**config.mk**
```make
export PLATFORM = ihp-sg13g2
export DESIGN_NAME = source_sweep
export DESIGN_NICKNAME = d
export VERILOG_FILES = /design/src/rtl/source_sweep.sv
export SDC_FILE = /design/constraint.sdc
export NUM_CORES = 1
export LEC_CHECK = 0
export ABC_CLOCK_PERIOD_IN_PS = 1600
export BUFFER_PORTS_ARGS = -buffer_cell sg13g2_buf_2
export CAP_MARGIN = 20
export CORE_ASPECT_RATIO = 0.6
export CORE_MARGIN = 25
export CORE_UTILIZATION = 45
export DETAILED_ROUTE_END_ITERATION = 8
export PLACE_DENSITY = 0.72
export SETUP_SLACK_MARGIN = 0.5
export SYNTH_ARGS = -nofsm -noshare
export SYNTH_HDL_FRONTEND = slang
export SYNTH_SLANG_ARGS = --single-unit
```
**constraint.sdc**
```tcl
create_clock -name clk -period 1.6 [get_ports clk]
set_clock_uncertainty 0.15 [all_clocks]
set_input_delay 0.08 -clock clk [delete_from_list [all_inputs] [get_ports clk]]
set_output_delay 0.08 -clock clk [all_outputs]
set_load 0.05 [all_outputs]
```
**src/rtl/source_sweep.sv**
```systemverilog
// Exhaustive sweep driver for a 2-input, 2-bit function: drives all 16 (a,b) pairs,
// samples c after a settle delay, and builds a packed truth table plus value histogram.
module source_sweep #(
   parameter int SETTLE = 1
) (
   input  logic        clk,
   input  logic        rst_n,
   input  logic        start,
   output logic [1:0]  a_out,
   output logic [1:0]  b_out,
   input  logic [1:0]  c_in,
   output logic        busy,
   output logic        done,
   output logic [31:0] result,
   output logic [4:0]  cnt0,
   output logic [4:0]  cnt1,
   output logic [4:0]  cnt2,
   output logic [4:0]  cnt3
);

   localparam logic [1:0] IDLE   = 2'd0;
   localparam logic [1:0] DRIVE  = 2'd1;
   localparam logic [1:0] SAMPLE = 2'd2;
   localparam logic [1:0] DONE   = 2'd3;

   localparam logic [3:0] SETTLE_LAST = 4'(SETTLE - 1);

   logic [1:0] state;
   logic [3:0] idx;
   logic [3:0] settle_cnt;

   always_ff @(posedge clk or negedge rst_n) begin
      if (!rst_n) begin
         state      <= IDLE;
         idx        <= 4'd0;
         settle_cnt <= 4'd0;
         result     <= 32'd0;
         cnt0       <= 5'd0;
         cnt1       <= 5'd0;
         cnt2       <= 5'd0;
         cnt3       <= 5'd0;
      end else begin
         case (state)
            IDLE, DONE: begin
               // A finished sweep stays readable until the next start is accepted
               if (start) begin
                  state      <= DRIVE;
                  idx        <= 4'd0;
                  settle_cnt <= 4'd0;
                  result     <= 32'd0;
                  cnt0       <= 5'd0;
                  cnt1       <= 5'd0;
                  cnt2       <= 5'd0;
                  cnt3       <= 5'd0;
               end
            end
            DRIVE: begin
               if (settle_cnt == SETTLE_LAST) begin
                  state      <= SAMPLE;
                  settle_cnt <= 4'd0;
               end else begin
                  settle_cnt <= settle_cnt + 4'd1;
               end
            end
            SAMPLE: begin
               result[{idx, 1'b0} +: 2] <= c_in;
               case (c_in)
                  2'd0:    cnt0 <= cnt0 + 5'd1;
                  2'd1:    cnt1 <= cnt1 + 5'd1;
                  2'd2:    cnt2 <= cnt2 + 5'd1;
                  default: cnt3 <= cnt3 + 5'd1;
               endcase
               if (idx == 4'd15) begin
                  state <= DONE;
               end else begin
                  idx   <= idx + 4'd1;
                  state <= DRIVE;
               end
            end
            default: state <= IDLE;
         endcase
      end
   end

   assign a_out = idx[3:2];
   assign b_out = idx[1:0];
   assign busy  = (state == DRIVE) || (state == SAMPLE);
   assign done  = (state == DONE);

endmodule
```
==> metrics.cfg, run 1 <==
[yosys]
synthFlopType = dfrbpq_1
syn-num-nets = 367
yosys_warnings = 1
synth.avg_cell_area_um2 = 16.5
netlist_instances = 362
seq_area_frac_synth_pct = 50.9
synth_cell_type_count = 34
synth.area.top_cells = dfrbpq_1, o21ai_1, nand2_1, a21o_1, nand3_1
synth_top_area_share_pct = 50.9
yosys_register_bits = 62
yosysTopAreaCell = dfrbpq_1
synth_area_um2 = 5970

[clock_network]
clock_latency_ps = 300
cts_tree = done
root_buffer = buf_8
clockBufferDepth = 2
cts_buffers = 17
cts_sinks = 62
clk_pin_slew_ps = 30
htreeDepth = 4

[die]
rows = 23
die_area_um2 = 27700
ioPinCount = 63
die_w_um = 199
taps = 0
core_um2 = 12900
die_h_um = 139
initial_core_util_pct = 46.5

[timing]
timing.fmax_mhz = 793
drv_fanout = 1
worstMarginPinSlew_ps = 244
finalSetupViolations = 0
max-slew-margin-rel_pct = 90.3
fin_crit_ps = 1260
final_hold_viol_count = 0
grt_setup_unrepaired = true
fin_tns_setup_ps = 0
fin_crit_sh_pct = 78.8
drv_slew = 0

[pwr]
power_leakage_uw = 0.332
ir_drop_mv = 8.29
power_density_nw_per_um2 = 684

[global_routing]
grt_max_degree = 17
grt_pass1_wl_um = 22800
antenna_found_initial = 0
grt.overflow.total = 0
first_global_vias = 3399
track_usage_pct = 7.31

[flow_run]
maxCapViolations = 0

[finish]
nets = 549
final_common_cell = buf_2
final_cells = 557
diodes = 0
mostFrequentLayoutCells = buf_2, buf_1, o21ai_1, dfrbpq_1, buf_8
syn_to_final_growth_pct = 51.4
drive_gt1_share_pct = 36.8

[placed_design]
place.gp.congestion = 0.523
port_buffers = 62
dp_cells = 447
place_hpwl_um = 10100

[critical_path]
path_max_fanout = 6
arrival_ps = 1270
worstSetupPathType = reg -> reg
crit_required_ps = 1610
start_kind = flop
endpoint_kind = flop

[route]
wl_per_cell_um = 29.2
viasPerCell = 6.24
drtIter0Drc = 351
num_vias = 3478
routed_wl_um = 16300
dr.pass1.iters = 4
drc = 0
antenna_left = 0

[outcome]
status = finished with violations
violations = max-fanout violations

[min_path]
min_path_type = in -> reg

==> registers in the layout, indices dropped and copies added, names as in the netlist <==
register	flops
cnt0	5
cnt1	5
cnt2	5
cnt3	5
idx	4
result	32
settle_cnt	4
state	2
==> timing repair <==
item	in CTS	in global routing
endpoints found under the setup margin	63	65
resized for setup	69	63
pin swaps	35	56
gates cloned	0	0
hold endpoints to repair	14	5
hold buffers	2	2
setup buffers	52	22
==> Yosys cell counts (8+ instances only) <==
cell	count
nand2_1	34
and2_1	12
nor2_1	21
a21o_1	15
buf_2	12
nor3_1	12
nor2b_1	8
a21oi_1	16
xnor2_1	9
o21ai_1	59
nand2b_1	10
inv_1	15
nand4_1	11
nand3_1	19
dfrbpq_1	62
==> path summary, 6_finish.rpt <==
check	to	slack, ps	cells after the start	startpoint
hold reg to reg	cnt2[1]$_DFFE_PN0P_	140	1	cnt2[1]$_DFFE_PN0P_
hold / removal	cnt3[0]$_DFFE_PN0P_	20	4	c_in[1]
setup reg to reg	result[2]$_DFFE_PN0P_	340	7	idx[0]$_DFFE_PN0P_
setup / recovery	result[2]$_DFFE_PN0P_	340	7	idx[0]$_DFFE_PN0P_
min in group asynchronous	result[18]$_DFFE_PN0P_	30	2	rst_n
max in group asynchronous	result[10]$_DFFE_PN0P_	940	3	rst_n
==> routing by layer <==
layer	wire length (µm)	part of all wire (%)	track usage [%]	up-vias
Metal2	7770	48	17.2	1620
Metal5	0	0	0	-
Metal4	930	5.7	0.0321	0
Metal3	7560	46	12.5	161
Metal1	-	-	-	1697
==> through the flow <==
stage	worst slack, ps	hold slack [ps]	area (µm²)	util (%)	power, µW
2_1_floorplan	488	27.0	6070	-	3020
3_3_place_gp	262	132	6660	51.8	3190
3_5_place_dp	225	133	6660	51.8	3210
4_1_cts	435	-54.3	8380	65.2	5770
5_1_grt	287	15.0	9040	70.4	6390
6_report	339	16.7	9040	70.4	6190
==> worst max-delay path: stages (launching register included) <==
cell and delay, ps:
dfrbpq_2 210, buf_8 90, buf_16 70, buf_1 80
nor2b_1 150, nand4_1 140, nor2b_2 120, o21ai_1 110
==> final cells by class <==
class                           count  area, µm²
Fill cell                         549       3810
Sequential cell                    62       3060
Multi-Input combinational cell    262       2790
Timing Repair Buffer              186       2250
Clock buffer                       30        844
Inverter                           15       87.1
Clock inverter                      2       10.9
==> power by group <==
| group | switching (µW) | total [µW] | internal (µW) |
|---|---|---|---|
| Sequential | 98.0 | 2380 | 2280 |
| Combinational | 802 | 1620 | 817 |
| Clock | 603 | 2190 | 1590 |
| Total | 1500 | 6190 | 4680 |
==> logic make-up after synthesis <==
| kind of cell | after synthesis | synth area share, % |
|---|---|---|
| simple gates | 147 | 22.3 |
| compound gates | 99 | 16.5 |
| flops | 62 | 50.9 |
| buf+inv | 38 | 6.08 |
| xor+xnor | 11 | 2.67 |
| mux | 5 | 1.52 |
(Power assumes the default switching activity.)
==> run 2, diff against run 1 <==
- ABC_CLOCK_PERIOD_IN_PS: 1600 -> 1240
- clock period: 1.6 -> 1.24 ns (I/O delays scaled with it)
==> metrics.cfg, run 2 (synthesis results as in run 1) <==
[critical_path]
worstSetupPathType = reg -> reg
crit_required_ps = 1250  ; -360 ps
worstPathBufferInverterCount = 2  ; -1
crit_chain = buf_1, nor3_2, buf_2, xnor2_1, a22oi_1, o21ai_1
cp_slowest_cell = dfrbpq_2
path_max_fanout = 7  ; +1
endpoint_kind = flop
start_kind = flop
arrival_ps = 1370  ; +100 ps
cp_top_family = compound AO/OA/AOI/OAI gates
cpPeakStageDelay_ps = 220  ; about the same

[clock_network]
root_buffer = buf_8
cts_tree = done
clock_latency_ps = 300  ; about the same
clockBufferDepth = 2  ; unchanged
htreeDepth = 4  ; unchanged
clk_pin_slew_ps = 30  ; about the same
cts_buffers = 17  ; unchanged
cts_sinks = 62  ; unchanged

[global_routing]
grt_pass1_wl_um = 26000  ; +14%
grt_max_degree = 17  ; unchanged
antenna_found_initial = 0  ; unchanged
first_global_vias = 3636  ; +7.0%
grt.overflow.total = 0  ; unchanged
track_usage_pct = 8.37  ; +1.1 points

[min_path]
min_path_type = in -> reg

[timing]
worstMarginPinSlew_ps = 256  ; +12.6 ps
fin_crit_ps = 1350  ; +90.2 ps
hold_slack_ps = -72.0  ; -88.8 ps
max-slew-margin-rel_pct = 89.8  ; -0.50 points
timing.fmax_mhz = 740  ; -6.7%
drv_fanout = 1  ; unchanged
drv_slew = 0  ; unchanged
finalSetupViolations = 25  ; +25
worst_slack_ps = -111  ; -450 ps
final_hold_viol_count = 6  ; +6
fin_crit_sh_pct = 109  ; +30 points
fin_tns_setup_ps = -1270  ; -1270 ps
grt_setup_unrepaired = true

[finish]
syn_to_final_growth_pct = 76.8
diodes = 0  ; unchanged
mostFrequentLayoutCells = buf_1, buf_8, o21ai_1, dfrbpq_2, buf_2
drive_gt1_share_pct = 44.1  ; +7.2 points
top_register = result
utilization_pct = 82.1  ; +12 points
largest_reg_flops = 32  ; unchanged
nets = 615  ; +12%
final_common_cell = buf_1

[pwr]
ir_drop_mv = 15.2  ; +84%
power_density_nw_per_um2 = 797  ; +16%
power_leakage_uw = 0.301  ; -9.3%

[die]
rows = 23  ; unchanged
die_h_um = 139  ; unchanged
initial_core_util_pct = 46.5  ; unchanged
die_area_um2 = 27700  ; unchanged
taps = 0  ; unchanged
ioPinCount = 63  ; unchanged
core_um2 = 12900  ; unchanged
die_w_um = 199  ; unchanged

[route]
dr.pass1.iters = 4  ; unchanged
routed-wl-metal4_um = 2940  ; +220%
wl_metal2_um = 10800  ; +39%
wl_metal3_um = 9710  ; +28%
antenna_left = 0  ; unchanged
drtIter0Drc = 577  ; +64%
wl_per_cell_um = 37.9  ; +30%
num_vias = 4382  ; +26%
drc = 0  ; unchanged
routed_wl_um = 23600  ; +45%
viasPerCell = 7.05  ; +13%

[placed_design]
place.gp.congestion = 0.531  ; +1.5%
port_buffers = 62  ; unchanged
place_hpwl_um = 10700  ; +6.0%

[flow_run]
maxCapViolations = 0  ; unchanged

[outcome]
violations = negative hold slack, max-fanout violations, negative setup slack
status = finished with violations

==> run 2: area by class of cell <==
type | count | area, µm²
Timing Repair Buffer | 252 | 3620
Sequential cell | 62 | 3140
Multi-Input combinational cell | 262 | 2860
Fill cell | 348 | 2300
Clock buffer | 29 | 836
Inverter | 15 | 85.3
Clock inverter | 2 | 10.9
==> run 2: through the flow <==
step / instance area, µm² / power, µW / std cells / setup WS (ps) / hold WS (ps)
5_1_grt: 10600 / 8620 / 622 / -145 / -83.5
2_1_floorplan: 6280 / 3990 / 362 / 129 / 9.01
3_3_place_gp: 6970 / 4250 / 468 / 49.3 / 128
4_1_cts: 9680 / 7590 / 571 / 74.8 / -111
3_5_place_dp: 6970 / 4270 / 468 / 9.28 / 132
6_report: 10600 / 8410 / 622 / -111 / -72.0
==> run 2: report_power, final <==
part / total, µW / internal [µW] / switching (µW)
combinational: 2390 / 1200 / 1190
clock: 2920 / 2040 / 876
sequential: 3100 / 2950 / 153
==> run 2: timing repair <==
item | CTS | global route
gates cloned | 0 | 0
hold buffers | 2 | 1
setup endpoints to repair | 120 | 132
resized for setup | 216 | 69
endpoints found under the hold margin | 23 | 15
setup buffers | 70 | 50
pin swaps | 47 | 51
==> run 2: worst reg2reg max path, stage delays in order (launching register included) <==
cell and delay, ps:
dfrbpq_2 220, buf_1 100, nor3_2 120, buf_2 140, xnor2_1 190, a22oi_1 180
o21ai_1 120
==> run 2: layer usage <==
metal	vias to the layer above	global-route usage [%]	part of all wire [%]
Metal5	-	0	0.43
Metal1	1825	-	-
Metal3	429	13.6	41
Metal2	2114	20.5	46
Metal4	14	0.176	12
==> run 2: worst paths after layout <==
path	start	end	slack [ps]	cells after the start
max in group asynchronous	rst_n	cnt3[0]$_DFFE_PN0P_	440	3
min reg2reg	cnt2[1]$_DFFE_PN0P_	cnt2[1]$_DFFE_PN0P_	150	1
max reg2reg	idx[2]$_DFFE_PN0P_	result[7]$_DFFE_PN0P_	-110	6
max	idx[2]$_DFFE_PN0P_	result[7]$_DFFE_PN0P_	-110	6
min in group asynchronous	rst_n	result[23]$_DFFE_PN0P_	100	3
min	start	settle_cnt[1]$_DFFE_PN0P_	-70	4
